Note: the PDK is modified. The flow below ran on IHP SG13G2 with a modified .lib file, in which the cells' delays, pin capacitances and power were randomly rescaled. The results are therefore not those of the original IHP SG13G2. The other PDK files (.lef, .gds, wire RC) are unchanged.

===== src/rtl/brick_hit_if.sv =====
// Hit request, brick RAM and redraw signals of the brick_hit block.
// Latency: none, wiring only.
// Backpressure: hit_ready gates hit_valid; draw_done releases draw_req.
//
// Ports (signals):
//   hit_valid/hit_addr/hit_ready       collision request handshake from ball logic
//   ram_addr/ram_rdata/ram_wdata/ram_we brick-health RAM, 1-cycle synchronous read
//   draw_req/draw_addr/draw_health/draw_done  redraw request to the drawer
// Modports: slave = brick_hit itself, master = the surrounding logic.
interface brick_hit_if #(
  parameter int ADDR_W = 10
);
  logic              hit_valid;
  logic [ADDR_W-1:0] hit_addr;
  logic              hit_ready;
  logic [ADDR_W-1:0] ram_addr;
  logic [1:0]        ram_rdata;
  logic [1:0]        ram_wdata;
  logic              ram_we;
  logic              draw_req;
  logic [ADDR_W-1:0] draw_addr;
  logic [1:0]        draw_health;
  logic              draw_done;

  modport slave (
    input  hit_valid, hit_addr, ram_rdata, draw_done,
    output hit_ready, ram_addr, ram_wdata, ram_we, draw_req, draw_addr, draw_health
  );

  modport master (
    output hit_valid, hit_addr, ram_rdata, draw_done,
    input  hit_ready, ram_addr, ram_wdata, ram_we, draw_req, draw_addr, draw_health
  );
endinterface


===== src/rtl/brick_hit.sv =====
// Brick collision read-modify-write: damages a live brick, requests redraw, tracks level health.
// Latency: miss 2 cycles, out-of-range 1 cycle, live hit writes at cycle 3 and redraws from cycle 4.
// Backpressure: hit_ready only in IDLE (no queueing); DRAW holds until draw_done.
//
// Ports:
//   clk, resetn      clock, synchronous active-low reset
//   bus (slave)      hit handshake, brick RAM port, redraw request
//   load_total       pulse: remaining <= total_health_in, marks the level loaded
//   hit_ack/hit_miss one-cycle result pulses
//   remaining        remaining total health; level_clear when loaded and zero
module brick_hit #(
  parameter int ADDR_W     = 10,
  parameter int HP_W       = 10,
  parameter int NUM_BRICKS = 128
) (
  input  logic            clk,
  input  logic            resetn,
  brick_hit_if.slave      bus,
  input  logic            load_total,
  input  logic [HP_W-1:0] total_health_in,
  output logic            hit_ack,
  output logic            hit_miss,
  output logic [HP_W-1:0] remaining,
  output logic            level_clear
);

  typedef enum logic [2:0] {IDLE, READ, EVAL, WRITE, DRAW} state_t;

  // One extra bit so the bound itself is representable even when it equals 2**ADDR_W.
  localparam logic [ADDR_W:0] NB = NUM_BRICKS[ADDR_W:0];

  state_t            state_q;
  logic [ADDR_W-1:0] addr_q;
  logic              oor_q;
  logic [1:0]        health_q;
  logic              hit_ready_q;
  logic [ADDR_W-1:0] ram_addr_q;
  logic [1:0]        ram_wdata_q;
  logic              ram_we_q;
  logic              hit_ack_q;
  logic              draw_req_q;
  logic [ADDR_W-1:0] draw_addr_q;
  logic [1:0]        draw_health_q;
  logic [HP_W-1:0]   remaining_q, remaining_d;
  logic              loaded_q, loaded_d;

  // A fresh load overrides a decrement landing in the same cycle.
  always_comb begin
    remaining_d = remaining_q;
    loaded_d    = loaded_q;
    if (state_q == WRITE && remaining_q != '0) remaining_d = remaining_q - HP_W'(1);
    if (load_total) begin
      remaining_d = total_health_in;
      loaded_d    = 1'b1;
    end
  end

  always_ff @(posedge clk) begin
    if (!resetn) begin
      state_q       <= IDLE;
      addr_q        <= '0;
      oor_q         <= 1'b0;
      health_q      <= '0;
      hit_ready_q   <= 1'b1;
      ram_addr_q    <= '0;
      ram_wdata_q   <= '0;
      ram_we_q      <= 1'b0;
      hit_ack_q     <= 1'b0;
      draw_req_q    <= 1'b0;
      draw_addr_q   <= '0;
      draw_health_q <= '0;
      remaining_q   <= '0;
      loaded_q      <= 1'b0;
    end else begin
      remaining_q <= remaining_d;
      loaded_q    <= loaded_d;
      case (state_q)
        IDLE: begin
          if (bus.hit_valid) begin
            addr_q      <= bus.hit_addr;
            hit_ready_q <= 1'b0;
            if ({1'b0, bus.hit_addr} < NB) begin
              oor_q      <= 1'b0;
              ram_addr_q <= bus.hit_addr;
              state_q    <= READ;
            end else begin
              // Out-of-range skips the RAM entirely and reports the miss next cycle.
              oor_q   <= 1'b1;
              state_q <= EVAL;
            end
          end
        end
        READ: state_q <= EVAL;
        EVAL: begin
          health_q <= bus.ram_rdata;
          if (oor_q || bus.ram_rdata == 2'd0) begin
            ram_addr_q  <= '0;
            hit_ready_q <= 1'b1;
            state_q     <= IDLE;
          end else begin
            ram_we_q    <= 1'b1;
            hit_ack_q   <= 1'b1;
            ram_wdata_q <= bus.ram_rdata - 2'd1;
            state_q     <= WRITE;
          end
        end
        WRITE: begin
          ram_we_q      <= 1'b0;
          hit_ack_q     <= 1'b0;
          ram_wdata_q   <= '0;
          ram_addr_q    <= '0;
          draw_req_q    <= 1'b1;
          draw_addr_q   <= addr_q;
          draw_health_q <= health_q - 2'd1;
          state_q       <= DRAW;
        end
        DRAW: begin
          if (bus.draw_done) begin
            draw_req_q  <= 1'b0;
            hit_ready_q <= 1'b1;
            state_q     <= IDLE;
          end
        end
        default: begin
          hit_ready_q <= 1'b1;
          state_q     <= IDLE;
        end
      endcase
    end
  end

  // The miss depends on read data arriving in EVAL itself, so it is decoded, not registered.
  assign hit_miss        = (state_q == EVAL) && (oor_q || bus.ram_rdata == 2'd0);
  assign hit_ack         = hit_ack_q;
  assign bus.hit_ready   = hit_ready_q;
  assign bus.ram_addr    = ram_addr_q;
  assign bus.ram_wdata   = ram_wdata_q;
  assign bus.ram_we      = ram_we_q;
  assign bus.draw_req    = draw_req_q;
  assign bus.draw_addr   = draw_addr_q;
  assign bus.draw_health = draw_health_q;
  assign remaining       = remaining_q;
  assign level_clear     = loaded_q && (remaining_q == '0);

endmodule


===== src/flat_wrapper.sv =====
// flat-port wrapper written by rule: the top's interface ports become plain ports
module brick_hit_flat 
#(
  parameter int ADDR_W     = 10,
  parameter int HP_W       = 10,
  parameter int NUM_BRICKS = 128
)
  (clk, resetn, load_total, total_health_in, hit_ack, hit_miss, remaining, level_clear, bus_hit_valid, bus_hit_addr, bus_ram_rdata, bus_draw_done, bus_hit_ready, bus_ram_addr, bus_ram_wdata, bus_ram_we, bus_draw_req, bus_draw_addr, bus_draw_health);
  brick_hit_if #(.ADDR_W(ADDR_W)) bus_i ();
  input  logic clk;
  input  logic resetn;
  input  logic load_total;
  input  logic [HP_W-1:0] total_health_in;
  output logic hit_ack;
  output logic hit_miss;
  output logic [HP_W-1:0] remaining;
  output logic level_clear;
  input wire logic [$bits(bus_i.hit_valid)-1:0] bus_hit_valid;
  input wire logic [$bits(bus_i.hit_addr)-1:0] bus_hit_addr;
  input wire logic [$bits(bus_i.ram_rdata)-1:0] bus_ram_rdata;
  input wire logic [$bits(bus_i.draw_done)-1:0] bus_draw_done;
  output wire logic [$bits(bus_i.hit_ready)-1:0] bus_hit_ready;
  output wire logic [$bits(bus_i.ram_addr)-1:0] bus_ram_addr;
  output wire logic [$bits(bus_i.ram_wdata)-1:0] bus_ram_wdata;
  output wire logic [$bits(bus_i.ram_we)-1:0] bus_ram_we;
  output wire logic [$bits(bus_i.draw_req)-1:0] bus_draw_req;
  output wire logic [$bits(bus_i.draw_addr)-1:0] bus_draw_addr;
  output wire logic [$bits(bus_i.draw_health)-1:0] bus_draw_health;
  assign bus_i.hit_valid = bus_hit_valid;
  assign bus_i.hit_addr = bus_hit_addr;
  assign bus_i.ram_rdata = bus_ram_rdata;
  assign bus_i.draw_done = bus_draw_done;
  assign bus_hit_ready = bus_i.hit_ready;
  assign bus_ram_addr = bus_i.ram_addr;
  assign bus_ram_wdata = bus_i.ram_wdata;
  assign bus_ram_we = bus_i.ram_we;
  assign bus_draw_req = bus_i.draw_req;
  assign bus_draw_addr = bus_i.draw_addr;
  assign bus_draw_health = bus_i.draw_health;
  brick_hit #(.ADDR_W(ADDR_W), .HP_W(HP_W), .NUM_BRICKS(NUM_BRICKS)) u_core (.clk(clk), .resetn(resetn), .bus(bus_i), .load_total(load_total), .total_health_in(total_health_in), .hit_ack(hit_ack), .hit_miss(hit_miss), .remaining(remaining), .level_clear(level_clear));
endmodule

===== config.mk =====
export PLATFORM = ihp-sg13g2
export DESIGN_NAME = brick_hit_flat
export DESIGN_NICKNAME = d
export VERILOG_FILES = /design/src/rtl/brick_hit_if.sv /design/src/rtl/brick_hit.sv /design/src/flat_wrapper.sv
export SDC_FILE = /design/constraint.sdc
export NUM_CORES = 1
export LEC_CHECK = 0
export BUFFER_PORTS_ARGS = -buffer_cell sg13g2_buf_2
export CELL_PAD_IN_SITES_DETAIL_PLACEMENT = 0
export CELL_PAD_IN_SITES_GLOBAL_PLACEMENT = 1
export CORE_ASPECT_RATIO = 1.2
export CORE_MARGIN = 20
export CORE_UTILIZATION = 40
export DETAILED_ROUTE_END_ITERATION = 10
export GPL_ROUTABILITY_DRIVEN = 0
export LIB_FILES = /design/modified/sg13g2_stdcell_typ_1p20V_25C.lib
export PLACE_DENSITY = 0.82
export SYNTH_ARGS = -nofsm -noshare
export SYNTH_HDL_FRONTEND = slang
export SYNTH_SLANG_ARGS = --single-unit

===== constraint.sdc =====
create_clock -name clk -period 2.8 [get_ports clk]
set_input_delay 0.56 -clock clk [delete_from_list [all_inputs] [get_ports clk]]
set_output_delay 0.56 -clock clk [all_outputs]
set_load 0.02 [all_outputs]

===== ihp-sg13g2_excerpts/config.mk =====
# From ihp-sg13g2/config.mk (excerpt)
# A value set with ?= is a default, which the design's own settings replace.
export DONT_USE_CELLS += \
sg13g2_lgcp_1 \
sg13g2_sighold \
sg13g2_slgcp_1 \
sg13g2_dfrbp_2
export CORE_MARGIN ?= 17.5
export PLACE_DENSITY ?= 0.65
export MIN_ROUTING_LAYER    ?= Metal2
export MAX_ROUTING_LAYER    ?= Metal5

===== ihp-sg13g2_excerpts/tech.lef =====
# From ihp-sg13g2/lef/sg13g2_tech.lef (excerpt)
LAYER Metal2
  TYPE ROUTING ;
  DIRECTION VERTICAL ;
  PITCH 0.48 ;
  WIDTH 0.20 ;
END Metal2
LAYER Metal3
  TYPE ROUTING ;
  DIRECTION HORIZONTAL ;
  PITCH 0.42 ;
  WIDTH 0.20 ;
END Metal3
LAYER Metal4
  TYPE ROUTING ;
  DIRECTION VERTICAL ;
  PITCH 0.48 ;
  WIDTH 0.20 ;
END Metal4
LAYER Metal5
  TYPE ROUTING ;
  DIRECTION HORIZONTAL ;
  PITCH 0.42 ;
  WIDTH 0.20 ;
END Metal5
# From ihp-sg13g2/lef/sg13g2_stdcell.lef (excerpt)
SITE CoreSite
  CLASS CORE ;
  SIZE 0.48 BY 3.78 ;
END CoreSite

===== ihp-sg13g2_excerpts/setRC.tcl =====
# From ihp-sg13g2/setRC.tcl (excerpt)
# Resistance in kohm and capacitance in pF, per um of wire. Final timing uses extracted values instead.
set_layer_rc -layer Metal2 -resistance 2.53519E-03 -capacitance 1.69121E-04
set_layer_rc -layer Metal3 -resistance 1.54329E-03 -capacitance 1.82832E-04
set_layer_rc -layer Metal4 -resistance 6.31424E-04 -capacitance 1.66454E-04
set_layer_rc -layer Metal5 -resistance 6.84051E-04 -capacitance 8.57431E-05
set_wire_rc -signal -resistance 2.07259E-03 -capacitance 1.73072E-04
set_wire_rc -clock -resistance 2.48603E-03 -capacitance 1.44812E-04

===== ihp-sg13g2_excerpts/modified/cells.lib =====
/* Modified .lib (not the original IHP SG13G2 values) */
/* An excerpt, not the whole library; the values are the modified ones that the flow read. Cells:
   for some kinds of gate, the type with the most total area after synthesis of the first run. Some
   cells of the worst setup path after synthesis of the first run are included. Some of that path's
   arcs have their delay table, with only the index points near the path's slews and loads. Further
   tables are examples, with their first few index points only. Other cells, attributes and tables
   are omitted. */
/* /design/modified/sg13g2_stdcell_typ_1p20V_25C.lib (modified) */
library (sg13g2_stdcell_typ_1p20V_25C) {
  delay_model : table_lookup;
  capacitive_load_unit (1,pf);
  leakage_power_unit : "1pW";
  time_unit : "1ns";
  voltage_unit : "1V";
  nom_voltage : 1.2;
  power_lut_template (POWER_7x7ds1) {
    variable_1 : input_transition_time;
    variable_2 : total_output_net_capacitance;
  }
  lu_table_template (TIMING_DELAY_7x7ds1) {
    variable_1 : input_net_transition;
    variable_2 : total_output_net_capacitance;
  }
  power_lut_template (passive_POWER_7x1ds1) {
    variable_1 : input_transition_time;
  }
  cell (sg13g2_a21oi_1) {
    area : 9.072;
    cell_leakage_power : 98.4502;
    pin (Y) {
      direction : "output";
      function : "!((A1*A2)+B1)";
      timing () {
        related_pin : "A2";
        timing_sense : negative_unate;
        timing_type : combinational;
        cell_rise (TIMING_DELAY_7x7ds1) {
          index_1 ("0.0186, 0.0966");
          index_2 ("0.001, 0.0234");
          values ( \
            "0.0752753, 0.255438", \
            "0.113881, 0.300903" \
          );
        }
      }
      internal_power () {
        related_pin : "B1";
        rise_power (POWER_7x7ds1) {
          index_1 ("0.0186, 0.0966");
          index_2 ("0.001, 0.0234, 0.039");
          values ( \
            "0.00231502, 0.00277691, 0.0027343", \
            "0.00225366, 0.00252001, 0.00256959" \
          );
        }
      }
    }
    pin (A1) {
      direction : "input";
      capacitance : 0.00289336;
    }
    pin (A2) {
      direction : "input";
      capacitance : 0.00292751;
    }
    pin (B1) {
      direction : "input";
      capacitance : 0.00276316;
    }
  }
  cell (sg13g2_and2_1) {
    area : 9.072;
    cell_leakage_power : 114.216;
    pin (X) {
      direction : "output";
      function : "(A*B)";
      timing () {
        related_pin : "A";
        timing_sense : positive_unate;
        timing_type : combinational;
        cell_rise (TIMING_DELAY_7x7ds1) {
          index_1 ("0.0186, 0.0966");
          index_2 ("0.001, 0.0234, 0.039");
          values ( \
            "0.0629826, 0.128328, 0.169846", \
            "0.0935628, 0.159833, 0.201278" \
          );
        }
      }
    }
    pin (A) {
      direction : "input";
      capacitance : 0.00246628;
    }
    pin (B) {
      direction : "input";
      capacitance : 0.00246004;
    }
  }
  cell (sg13g2_buf_1) {
    area : 7.2576;
    cell_leakage_power : 102.595;
    pin (X) {
      direction : "output";
      function : "A";
    }
    pin (A) {
      direction : "input";
      capacitance : 0.00244446;
    }
  }
  cell (sg13g2_buf_8) {
    area : 23.5872;
    pin (X) {
      direction : "output";
      function : "A";
      timing () {
        related_pin : "A";
        timing_sense : positive_unate;
        timing_type : combinational;
        cell_rise (TIMING_DELAY_7x7ds1) {
          index_1 ("0.0966, 0.174, 0.3294");
          index_2 ("0.001, 0.1872");
          values ( \
            "0.137707, 0.246512", \
            "0.173866, 0.285556", \
            "0.226151, 0.344402" \
          );
        }
      }
    }
    pin (A) {
      direction : "input";
      capacitance : 0.00925104;
    }
  }
  cell (sg13g2_dfrbpq_1) {
    area : 48.9888;
    cell_leakage_power : 423.728;
    pin (Q) {
      direction : "output";
      function : "IQ";
      timing () {
        related_pin : "CLK";
        timing_sense : non_unate;
        timing_type : rising_edge;
        cell_rise (TIMING_DELAY_7x7ds1) {
          index_1 ("0.0186, 0.0966, 0.174");
          index_2 ("0.001, 0.0234, 0.039");
          values ( \
            "0.248536, 0.352274, 0.421146", \
            "0.308274, 0.412926, 0.481983", \
            "0.349088, 0.453548, 0.522587" \
          );
        }
      }
    }
    pin (CLK) {
      direction : "input";
      capacitance : 0.00265889;
      internal_power () {
        rise_power (passive_POWER_7x1ds1) {
          index_1 ("0.0186, 0.0966, 0.174");
          values ( \
            "0.00751182, 0.00724914, 0.00726709" \
          );
        }
      }
    }
    pin (D) {
      direction : "input";
      capacitance : 0.00136284;
    }
    pin (RESET_B) {
      direction : "input";
      capacitance : 0.00488319;
    }
    ff (IQ,IQN) {
      clear : "RESET_B'";
      clocked_on : "CLK";
      next_state : "D";
    }
  }
  cell (sg13g2_inv_1) {
    area : 5.4432;
    cell_leakage_power : 49.7725;
    pin (Y) {
      direction : "output";
      function : "!(A)";
      timing () {
        related_pin : "A";
        timing_sense : negative_unate;
        timing_type : combinational;
        cell_rise (TIMING_DELAY_7x7ds1) {
          index_1 ("0.0186, 0.0966, 0.174");
          index_2 ("0.001, 0.0234");
          values ( \
            "0.0300245, 0.123949", \
            "0.0581568, 0.185973", \
            "0.0722106, 0.235104" \
          );
        }
      }
    }
    pin (A) {
      direction : "input";
      capacitance : 0.00346961;
    }
  }
  cell (sg13g2_mux2_1) {
    area : 18.144;
    cell_leakage_power : 219.242;
    pin (X) {
      direction : "output";
      function : "(!S*A0)+(S*A1)";
      timing () {
        related_pin : "A0";
        timing_sense : positive_unate;
        timing_type : combinational;
        cell_rise (TIMING_DELAY_7x7ds1) {
          index_1 ("0.0186, 0.0966");
          index_2 ("0.001, 0.0234");
          values ( \
            "0.074652, 0.141382", \
            "0.108209, 0.175254" \
          );
        }
      }
    }
    pin (A0) {
      direction : "input";
      capacitance : 0.00272494;
    }
    pin (A1) {
      direction : "input";
      capacitance : 0.00282692;
    }
    pin (S) {
      direction : "input";
      capacitance : 0.0049493;
    }
  }
  cell (sg13g2_nand3_1) {
    area : 9.072;
    cell_leakage_power : 71.4915;
    pin (Y) {
      direction : "output";
      function : "!(A*B*C)";
      timing () {
        related_pin : "C";
        timing_sense : negative_unate;
        timing_type : combinational;
        cell_fall (TIMING_DELAY_7x7ds1) {
          index_1 ("0.0186, 0.0966, 0.174");
          index_2 ("0.001, 0.0234, 0.039");
          values ( \
            "0.1023, 0.344598, 0.510943", \
            "0.148378, 0.400536, 0.567772", \
            "0.178801, 0.447828, 0.617267" \
          );
        }
      }
      internal_power () {
        related_pin : "C";
        rise_power (POWER_7x7ds1) {
          index_1 ("0.0186, 0.0966");
          index_2 ("0.001, 0.0234");
          values ( \
            "0.00263106, 0.00264439", \
            "0.00239354, 0.00252503" \
          );
        }
      }
    }
    pin (A) {
      direction : "input";
      capacitance : 0.00325414;
    }
    pin (B) {
      direction : "input";
      capacitance : 0.00340072;
    }
    pin (C) {
      direction : "input";
      capacitance : 0.00336646;
    }
  }
  cell (sg13g2_nor2_1) {
    area : 7.2576;
    cell_leakage_power : 67.9973;
    pin (Y) {
      direction : "output";
      function : "!(A+B)";
    }
    pin (A) {
      direction : "input";
      capacitance : 0.00349678;
    }
    pin (B) {
      direction : "input";
      capacitance : 0.00335692;
    }
  }
  cell (sg13g2_nor4_2) {
    area : 21.7728;
    pin (Y) {
      direction : "output";
      function : "!(A+B+C+D)";
      timing () {
        related_pin : "A";
        timing_sense : negative_unate;
        timing_type : combinational;
        cell_rise (TIMING_DELAY_7x7ds1) {
          index_1 ("0.0186, 0.0966");
          index_2 ("0.001, 0.0468");
          values ( \
            "0.142341, 0.494226", \
            "0.174925, 0.527514" \
          );
        }
      }
    }
    pin (A) {
      direction : "input";
      capacitance : 0.00662271;
    }
    pin (B) {
      direction : "input";
      capacitance : 0.00657473;
    }
    pin (C) {
      direction : "input";
      capacitance : 0.00652287;
    }
    pin (D) {
      direction : "input";
      capacitance : 0.00636407;
    }
  }
  cell (sg13g2_o21ai_1) {
    area : 9.072;
    cell_leakage_power : 84.8488;
    pin (Y) {
      direction : "output";
      function : "!((A1+A2)*B1)";
      timing () {
        related_pin : "A1";
        timing_sense : negative_unate;
        timing_type : combinational;
        cell_rise (TIMING_DELAY_7x7ds1) {
          index_1 ("0.0186, 0.0966");
          index_2 ("0.001, 0.0234, 0.039");
          values ( \
            "0.102936, 0.344386, 0.509715", \
            "0.146836, 0.394289, 0.560055" \
          );
        }
      }
    }
    pin (A1) {
      direction : "input";
      capacitance : 0.00340527;
    }
    pin (A2) {
      direction : "input";
      capacitance : 0.00337401;
    }
    pin (B1) {
      direction : "input";
      capacitance : 0.00324173;
    }
  }
  cell (sg13g2_or3_1) {
    area : 12.7008;
    cell_leakage_power : 131.677;
    pin (X) {
      direction : "output";
      function : "(A+B+C)";
      timing () {
        related_pin : "A";
        timing_sense : positive_unate;
        timing_type : combinational;
        cell_rise (TIMING_DELAY_7x7ds1) {
          index_1 ("0.0186, 0.0966");
          index_2 ("0.001, 0.0234");
          values ( \
            "0.0948979, 0.19433", \
            "0.155, 0.255011" \
          );
        }
      }
    }
    pin (A) {
      direction : "input";
      capacitance : 0.002698;
    }
    pin (B) {
      direction : "input";
      capacitance : 0.00262874;
    }
    pin (C) {
      direction : "input";
      capacitance : 0.0024992;
    }
  }
  cell (sg13g2_tiehi) {
    area : 7.2576;
    cell_leakage_power : 53.4208;
    pin (L_HI) {
      direction : "output";
      function : "1";
    }
  }
  cell (sg13g2_xnor2_1) {
    area : 14.5152;
    cell_leakage_power : 167.5;
    pin (Y) {
      direction : "output";
      function : "!(A^B)";
      timing () {
        related_pin : "A";
        timing_sense : non_unate;
        timing_type : combinational;
        cell_rise (TIMING_DELAY_7x7ds1) {
          index_1 ("0.0186, 0.0966");
          index_2 ("0.001, 0.0234, 0.039");
          values ( \
            "0.0745227, 0.255389, 0.378595", \
            "0.112255, 0.299459, 0.423164" \
          );
        }
      }
    }
    pin (A) {
      direction : "input";
      capacitance : 0.00500339;
    }
    pin (B) {
      direction : "input";
      capacitance : 0.0045286;
    }
  }
}

# results with the modified .lib
* The excerpt's cells in the synthesized netlist of the first run
** Cells by type
- dfrbpq_1 :: count 54, area 2645.4 um^2
- a21oi_1 :: count 41, area 372.0 um^2
- nand3_1 :: count 23, area 208.7 um^2
- o21ai_1 :: count 18, area 163.3 um^2
- mux2_1 :: count 7, area 127.0 um^2
- nor2_1 :: count 14, area 101.6 um^2
- and2_1 :: count 11, area 99.8 um^2
- buf_1 :: count 11, area 79.8 um^2
- nor4_2 :: count 3, area 65.3 um^2
- xnor2_1 :: count 4, area 58.1 um^2
- or3_1 :: count 4, area 50.8 um^2
- buf_8 :: count 2, area 47.2 um^2
- inv_1 :: count 6, area 32.7 um^2
- tiehi :: count 1, area 7.3 um^2
- types not in the excerpt (18) :: count 64, area 644.1 um^2
- total :: count 263, area 4702.9 um^2

* Cell delays on the worst setup path before layout of the first run
Ideal clock, no wire load.
** Start of the path
- Path type :: input to register
- Input arrival :: 0.5600 ns
** Arc by arc
- nor4_2 :: arc A to Y, edge in and out fall to rise, input slew 0.0000 ns, fanout 3, output load 0.0122 pF, arc delay 0.2209 ns, output arrival 0.7809 ns
- a21oi_2 :: arc A2 to Y, edge in and out rise to fall, input slew 0.2096 ns, fanout 1, output load 0.0062 pF, arc delay 0.1463 ns, output arrival 0.9272 ns
- nor3_2 :: arc C to Y, edge in and out fall to rise, input slew 0.0919 ns, fanout 6, output load 0.0222 pF, arc delay 0.2136 ns, output arrival 1.1408 ns
- buf_8 :: arc A to X, edge in and out rise to rise, input slew 0.2294 ns, fanout 10, output load 0.0363 pF, arc delay 0.2141 ns, output arrival 1.3549 ns
- nand3_1 :: arc C to Y, edge in and out rise to fall, input slew 0.0598 ns, fanout 1, output load 0.0029 pF, arc delay 0.1474 ns, output arrival 1.5023 ns
- a21oi_1 :: arc A2 to Y, edge in and out fall to rise, input slew 0.0938 ns, fanout 1, output load 0.0014 pF, arc delay 0.1154 ns, output arrival 1.6178 ns
** End of the path
- Arrival :: 1.6178 ns
- Data required time :: 2.5839 ns
- Setup slack :: 0.9661 ns

# results with the modified .lib
==> results.toml, run 1 <==
[timing]
finalHoldViolCount = 0
layout_min_cycle_time_ns = 2.37
worst_pin_slew_ns = 0.345
max_freq_mhz = 422
slew_viol_final = 0
drv_fanout = 0
fin_skew_ns = 0.0113
timing.final.crit_share_pct = 84.7
rsz0062_at_grt = "false"
max_slew_margin_pct = 86.3
fin_setup_tns_ns = 0
finalSetupViolCount = 0

[die]
die_area_um2 = 22100
core-area_um2 = 11200
ios = 67
die_w_um = 139
die_h_um = 159
initial_core_util_pct = 42.1
tap_cells = 0
row_count = 30

[layout]
finalNetCount = 426
insertedDiodeCount = 0
area_growth_pct = 23.5
design_area_um2 = 5810
drive_gt1_share_pct = 21.6

[power]
p_leak_nw = 321
pwr_density_cell_nw_per_um2 = 202
vdd_drop_max_mv = 1.51

[detailed_routing]
drcViolationCount = 0
wl_per_cell_um = 21.8
ant_nets = 0
drt_iter0_drc = 108
route.vias.total = 2048
wl_um = 8710
drtPass1Iterations = 4
viasPerCell = 5.13

[place]
placed_cell_area_um2 = 5660
io_buffers = 66
place_hpwl_um = 7190

[worst_hold_path]
hold_depth = 1
whs_endpoint = "u_core.bus.ram_addr[7]$_SDFFE_PN0P_"
worstHoldStart = "u_core.bus.ram_addr[7]$_SDFFE_PN0P_"
hp-class = "register to register"

[clocking]
cts_root_buf = "buf_4"
cts_tree = "built"
clockBufferDepth = 2
clk_pin_slew_ns = 0.08
htreeDepth = 3
cts_resized = 0
postCtsSetupBuffers = 0
cts.hold.buffers_added = 0
insertion_delay_ns = 0.37
cts_num_sinks = 54
cts_made_buffers = 9

[setup_path]
reg2reg_to = "u_core.bus.ram_addr[5]$_SDFFE_PN0P_"
arrival_ns = 1.81
rrSetupSlack_ns = 0.59
r2r_start = "u_core.state_q[2]$_SDFFE_PN0P_"
ff2ff_path_depth = 6
crit_fanout = 6
start_kind = "register"
worstPathRequired_ns = 2.24
setup.worst_path.end_class = "primary output"
worstSetupPathType = "register to primary output"

[flow_run]
drv_cap = 0

[global_route]
gr-total-overflow = 0
grt_pass1_wl_um = 13900
grt_util_all_layers_pct = 5.58
grt_max_degree = 9
grt_pass1_vias = 2245
antenna_found_initial = 0

[synthesis]
ys_seq_area_share_pct = 56.3
avgSynthCellArea_um2 = 17.9
syn-cell-area_um2 = 4700
syn_inst = 263
synth.distinct_cells = 32
yosys_warnings = 1
ys_seq_elements = 54

[run_status]
outcome = "complete, no violations"
## final cells by class
class / instances / area [um^2]
tie: 54 / 392
inverter: 6 / 32.7
sequential: 54 / 2650
fill: 674 / 5350
clock buffer: 11 / 149
multi-input combinational: 187 / 1840
timing repair buffer: 87 / 751
## kinds of logic (layout without fill, tap and decap cells)
family	count (synthesis)	in the layout	synth area share, %
DFF	54	54	56.3
and+or+nand+nor	111	111	22.0
buffers and inverters	21	104	4.55
other	1	54	0.154
AOI/OAI and AO/OA	63	63	12.5
xor gates and xnor gates	6	6	1.85
muxes	7	7	2.70
## layer usage
| layer | global-route usage, % | up-vias | routed length (um) |
|---|---|---|---|
| Metal4 | 0 | 0 | 72 |
| Metal5 | 0 | - | 0 |
| Metal2 | 14.4 | 859 | 4870 |
| Metal3 | 8.58 | 19 | 3770 |
| Metal1 | - | 1170 | - |
## cell usage after synthesis, drive strengths merged
cell type | n | share of area (%)
a21o | 1 | 0.27
a21oi | 42 | 8.2
a221oi | 1 | 0.31
a22oi | 1 | 0.23
and2 | 11 | 2.1
buf | 15 | 3.9
dfrbpq | 54 | 56
inv | 6 | 0.69
mux2 | 7 | 2.7
nand2 | 21 | 3.2
nand2b | 8 | 1.7
nand3 | 23 | 4.4
nand3b | 1 | 0.27
nor2 | 16 | 2.6
nor2b | 7 | 1.4
nor3 | 9 | 2.0
nor4 | 6 | 2.1
o21ai | 18 | 3.5
or2 | 4 | 0.77
or3 | 4 | 1.1
or4 | 1 | 0.31
tiehi | 1 | 0.15
xnor2 | 4 | 1.2
xor2 | 2 | 0.62
## critical path, stage by stage, from the launching register on
cell and delay [ns]:
dfrbpq_1 0.37, or4_1 0.40, nor4_2 0.37, and2_1 0.16, buf_2 0.15
## power breakdown
part	switching (mW)	internal, mW
clock network	0.154	0.0997
logic	0.0980	0.0666
registers	0.0211	0.735
## worst max-delay path by stage
stage | slack [ns] | depth (start not counted) | end | startpoint
after floorplan | 0.97 | 6 | u_core.bus.ram_addr[0]$_SDFFE_PN0P_ | bus_hit_addr[9]
after global placement | 0.52 | 7 | u_core.bus.ram_addr[6]$_SDFFE_PN0P_ | bus_hit_addr[9]
after detailed placement | 0.42 | 7 | u_core.bus.ram_addr[5]$_SDFFE_PN0P_ | bus_hit_addr[9]
after CTS | 0.41 | 4 | level_clear | u_core.remaining[1]$_SDFFE_PN0P_
after global routing | 0.29 | 4 | hit_miss | u_core.state_q[1]$_SDFFE_PN0P_
final | 0.43 | 4 | level_clear | u_core.remaining[1]$_SDFFE_PN0P_
## cell usage in the layout, fill, tap and decap left out, types with 2 or more instances in the layout
cell type	synthesis	final
and2_1	11	11
buf_1	11	21
nand3_1	23	23
buf_4	0	9
xnor2_1	4	4
buf_2	1	68
nor2b_1	7	7
xor2_1	2	2
nor2_2	2	2
tiehi	1	54
nand2b_1	7	7
nor2_1	14	14
mux2_1	7	7
or3_1	4	4
nor4_2	3	3
nor4_1	3	3
nor3_2	2	2
nand2_1	21	21
o21ai_1	18	18
or2_1	4	4
dfrbpq_1	54	54
a21oi_1	41	41
inv_1	6	6
nor3_1	7	7
## sequential cells by signal, indices dropped and copies added (netlist names), 2 cells and up
| signal | count |
|---|---|
| u_core.remaining | 10 |
| u_core.bus.draw_health | 2 |
| u_core.addr_q | 10 |
| u_core.bus.ram_addr | 10 |
| u_core.bus.ram_wdata | 2 |
| u_core.bus.draw_addr | 10 |
| u_core.state_q | 3 |
| u_core.health_q | 2 |
## through the flow
step / hold WS, ns / worst slack, ns / instances / utilization (%) / total power, mW
finish: 0.416 / 0.429 / 399 / 52.0 / 1.17
global route: 0.446 / 0.286 / 399 / 52.0 / 1.24
CTS: 0.426 / 0.414 / 399 / 52.0 / 1.19
detailed placement: 0.393 / 0.425 / 388 / 50.7 / 0.936
global placement: 0.385 / 0.519 / 388 / 50.7 / 0.933
floorplan: 0.466 / 0.966 / 316 / - / 0.886
Power figures use the tool's default switching activity.
==> run 2, diff against run 1 <==
CORE_UTILIZATION = 39   (was 40)
PLACE_DENSITY = 0.83   (was 0.82)
clock period = 2 ns   (was 2.8 ns; I/O delays follow)
# results with the modified .lib
==> run 2 against run 1 <==
Net effect:
- sequential cell count unchanged
- critical path depth stayed put
- wire length grew 3.3%
- setup slack got worse by 0.37 ns
- hold slack got worse by 0.10 ns
- sequential share of layout area decreased by 0.91 points
- clock power grew 44%
- design area rose by 2.5%
- non-clock buffer count is 14 higher
- highest routed layer unchanged
==> results.toml, run 2 (synthesized netlist as in run 1, its figures left out) <==
[layout]
final_cell_mix = "buf_2, tiehi, dfrbpq_1"
finalNetCount = 440
insertedDiodeCount = 0
final_common_cell = "buf_2"
area_growth_pct = 26.5
design_area_um2 = 5950
drive_gt1_share_pct = 24.0
post-route-util_pct = 50.9

[timing]
fin_skew_ns = 0.00907
finalHoldViolCount = 0
timing.final.crit_share_pct = 96.9
max_slew_margin_pct = 89.1
rsz0062_at_grt = "true"
worst_pin_slew_ns = 0.274
layout_min_cycle_time_ns = 1.94
finalSetupViolCount = 0
drv_fanout = 0
slew_viol_final = 0
setup_slack_ns = 0.0612
whs_ns = 0.315
max_freq_mhz = 516

[setup_path]
crit_fanout = 4
ff2ff_path_depth = 6
worstSetupPathType = "register to primary output"
arrival_ns = 1.54
worstPathRequired_ns = 1.60
r2r_start = "u_core.state_q[0]$_SDFFE_PN0P_"
start_kind = "register"
setup.worst_path.end_class = "primary output"
rrSetupSlack_ns = 0.14
reg2reg_to = "u_core.addr_q[5]$_SDFFE_PN0P_"

[die]
core-area_um2 = 11700
row_count = 31
die_h_um = 160
tap_cells = 0
die_area_um2 = 22500
initial_core_util_pct = 40.2
ios = 67
die_w_um = 140

[worst_hold_path]
worstHoldStart = "total_health_in[9]"
hold_depth = 3
whs_endpoint = "u_core.remaining[9]$_SDFFE_PN0P_"
hp-class = "input pin to register"

[clocking]
cts_root_buf = "buf_4"
clockBufferDepth = 2
insertion_delay_ns = 0.37
cts_num_sinks = 54
clk_pin_slew_ns = 0.08
cts_tree = "built"
htreeDepth = 3
cts_made_buffers = 9

[global_route]
grt_max_degree = 9
grt_pass1_wl_um = 14200
grt_util_all_layers_pct = 5.69
gr-total-overflow = 0
antenna_found_initial = 0
grt_pass1_vias = 2213

[place]
place_ws_ns = 0.0641
place_hpwl_um = 7330
placed_cell_area_um2 = 5740
io_buffers = 66

[run_status]
outcome = "complete, no violations"

[detailed_routing]
wl_um = 9000
drtPass1Iterations = 4
viasPerCell = 5.12
drt_iter0_drc = 162
drcViolationCount = 0
wl_metal4_um = 80
route.vias.total = 2113
wl_metal3_um = 3590
ant_nets = 0
wl_per_cell_um = 21.8
wl_metal2_um = 5330

[power]
p_leak_nw = 348
vdd_drop_max_mv = 4.47
pwr_density_cell_nw_per_um2 = 281
total_power_mw = 1.67

[flow_run]
drv_cap = 0
-- run 2: layout make-up --
cell class / count / area, um^2
repair buffers: 101 / 876
clock buffers: 11 / 149
inverters: 6 / 32.7
fillers: 698 / 5750
tie cells: 54 / 392
flip-flops and latches: 54 / 2660
multi-input cells: 187 / 1840
-- run 2: worst max path at each step --
stage / from / endpoint / slack (ns)
6_report: u_core.remaining[1]$_SDFFE_PN0P_ / level_clear / 0.06
5_1_grt: u_core.remaining[1]$_SDFFE_PN0P_ / level_clear / -0.03
4_1_cts: u_core.remaining[2]$_SDFFE_PN0P_ / level_clear / -0.005
3_5_place_dp: bus_hit_addr[9] / u_core.bus.ram_addr[0]$_SDFFE_PN0P_ / 0.06
3_3_place_gp: bus_hit_addr[9] / u_core.bus.ram_addr[1]$_SDFFE_PN0P_ / 0.10
2_1_floorplan: u_core.state_q[2]$_SDFFE_PN0P_ / u_core.bus.ram_addr[5]$_SDFFE_PN0P_ / 0.20
-- run 2: timing repair --
action | CTS | global route
setup buffers | 3 | 3
hold buffers | 0 | 0
resized for setup | 0 | 10
endpoints found under the hold margin | 0 | 0
pin swaps | 1 | 1
endpoints found under the setup margin | 2 | 4
-- run 2: metrics by stage --
step	cells	TNS, ns
CTS	410	-0.00469
global route	413	-0.0303
detailed placement	397	0
global placement	397	0
floorplan	316	0
finish	413	0
-- run 2: routing by layer --
layer	vias to the layer above	global-route usage, %	part of all wire, %
Metal1	1198	-	-
Metal2	899	15.7	59
Metal3	16	7.96	40
Metal4	0	0	0.89
Metal5	-	0	0
-- run 2: critical path, cell delays in order, from the launching register on --
cell	delay (ns)
dfrbpq_2	0.35
or4_1	0.35
nor4_2	0.20
and2_1	0.13
buf_2	0.14
-- run 2: power by group --
| group | internal [mW] | switching, mW |
|---|---|---|
| registers | 1.03 | 0.0263 |
| logic | 0.103 | 0.147 |
| clock network | 0.140 | 0.226 |
==> run 3, diff against run 2 <==
CORE_UTILIZATION = 40   (was 39)
PLACE_DENSITY = 0.82   (was 0.83)
clock period = 2.5 ns   (was 2 ns; I/O delays follow)
# results with the modified .lib
==> run 3 against run 2 <==
Net effect:
- critical path depth unchanged
- total power decreased by 21%
- count of clock-buffer cells in the layout unchanged
==> results.toml, run 3 (synthesized netlist as in run 1, its figures left out) <==
[die]
initial_core_util_pct = 42.1
die_h_um = 159
row_count = 30
ios = 67
tap_cells = 0
core-area_um2 = 11200
die_w_um = 139
die_area_um2 = 22100

[power]
p_sw_share_pct = 23.5
pwr_density_cell_nw_per_um2 = 227
total_power_mw = 1.32
p_leak_nw = 325
vdd_drop_max_mv = 1.21
p_int_mw = 1.01
seqPwrFrac_pct = 64.1
clkPwrFrac_pct = 22.1
power.switching_uw = 310
pwr-share-comb_pct = 13.9

[clocking]
insertion_delay_ns = 0.36
cts.hold.buffers_added = 0
cts_root_buf = "buf_4"
clk_pin_slew_ns = 0.08
cts_tree = "built"
cts_resized = 0
postCtsSetupBuffers = 0
clockBufferDepth = 2
htreeDepth = 3
cts_made_buffers = 9
cts_num_sinks = 54

[global_route]
grt_pass1_wl_um = 13300
gr-total-overflow = 0
grt_util_all_layers_pct = 5.33
antenna_found_initial = 0
grt_max_degree = 9
grt_pass1_vias = 2159

[timing]
drv_fanout = 0
layout_min_cycle_time_ns = 2.30
finalHoldViolCount = 0
whs_ns = 0.418
finalSetupViolCount = 0
rsz0062_at_grt = "false"
fin_skew_ns = 0.00618
fin_setup_tns_ns = 0
slew_viol_final = 0
timing.final.crit_share_pct = 92.0
worst_pin_slew_ns = 0.350
max_slew_margin_pct = 86.0
max_freq_mhz = 435

[place]
placed_cell_area_um2 = 5650
place_hpwl_um = 6860
io_buffers = 66

[run_status]
outcome = "complete, no violations"

[layout]
multi_input_area_um2 = 1840
post-route-util_pct = 52.0
area_growth_pct = 23.4
insertedDiodeCount = 0
fillers = 650
design_area_um2 = 5800
seq_area_um2 = 2650
final_common_cell = "buf_2"
final_cell_mix = "buf_2, dfrbpq_1, tiehi"
finalNetCount = 425
drive_gt1_share_pct = 22.1

[detailed_routing]
drcViolationCount = 0
drt_iter0_drc = 85
drtPass1Iterations = 4
ant_nets = 0
viasPerCell = 5.18
wl_um = 8530
wl_metal4_um = 62
wl_per_cell_um = 21.4
route.vias.total = 2062
wl_metal2_um = 4680
wl_metal3_um = 3780

[setup_path]
worstSetupPathType = "register to primary output"
setup.worst_path.end_class = "primary output"
worstPathRequired_ns = 2.00
arrival_ns = 1.80
start_kind = "register"
crit_fanout = 6

[worst_hold_path]
hp-class = "register to register"

[flow_run]
drv_cap = 0
[run 3: changes by cell type in the layout (fill, tap and decap cells not counted), moves of 2 or more]
cell,change
buf_1,-12
buf_2,-2
dfrbpq_1,+6
dfrbpq_2,-6
[run 3: power by group through the flow]
| stage | combinational [mW] | sequential (mW) | clock, mW |
|---|---|---|---|
| final | 0.183 | 0.846 | 0.291 |
| after global routing | 0.206 | 0.848 | 0.336 |
| after CTS | 0.185 | 0.846 | 0.310 |
| after detailed placement | 0.184 | 0.863 | 0 |
| after global placement | 0.183 | 0.863 | 0 |
| after floorplan | 0.122 | 0.871 | 0 |
[run 3: worst max-delay path, cell delays in order, from the launching register on]
cell      delay (ns)
dfrbpq_1        0.36
or4_1           0.41
nor4_2          0.35
and2_1          0.16
buf_2           0.15
[run 3: layout make-up]
type / count / area share, %
tie: 54 / 6.75
multi-input combinational: 187 / 31.6
inverter: 6 / 0.563
timing repair buffer: 86 / 12.9
sequential: 54 / 45.6
clock buffer: 11 / 2.56
[run 3: routing by layer]
layer / up-vias / part of all wire, % / global-route usage [%]
Metal1: 1169 / - / -
Metal2: 877 / 55 / 13.4
Metal3: 16 / 44 / 8.45
Metal4: 0 / 0.73 / 0
Metal5: - / 0 / 0
[run 3: metrics by stage]
stage	worst slack, ns	instances
2_1_floorplan	0.697	316
3_3_place_gp	0.447	387
3_5_place_dp	0.433	387
4_1_cts	0.144	398
5_1_grt	0.00355	398
6_report	0.201	398
[run 3: worst paths after layout]
| kind | startpoint | end | slack (ns) | cells after the start |
|---|---|---|---|---|
| worst min register to register | u_core.bus.ram_addr[8]$_SDFFE_PN0P_ | u_core.bus.ram_addr[8]$_SDFFE_PN0P_ | 0.42 | 1 |
| worst max-delay path | u_core.remaining[1]$_SDFFE_PN0P_ | level_clear | 0.20 | 4 |
| worst min-delay path | u_core.bus.ram_addr[8]$_SDFFE_PN0P_ | u_core.bus.ram_addr[8]$_SDFFE_PN0P_ | 0.42 | 1 |
| worst max register to register | u_core.state_q[2]$_SDFFE_PN0P_ | u_core.bus.ram_addr[4]$_SDFFE_PN0P_ | 0.41 | 6 |
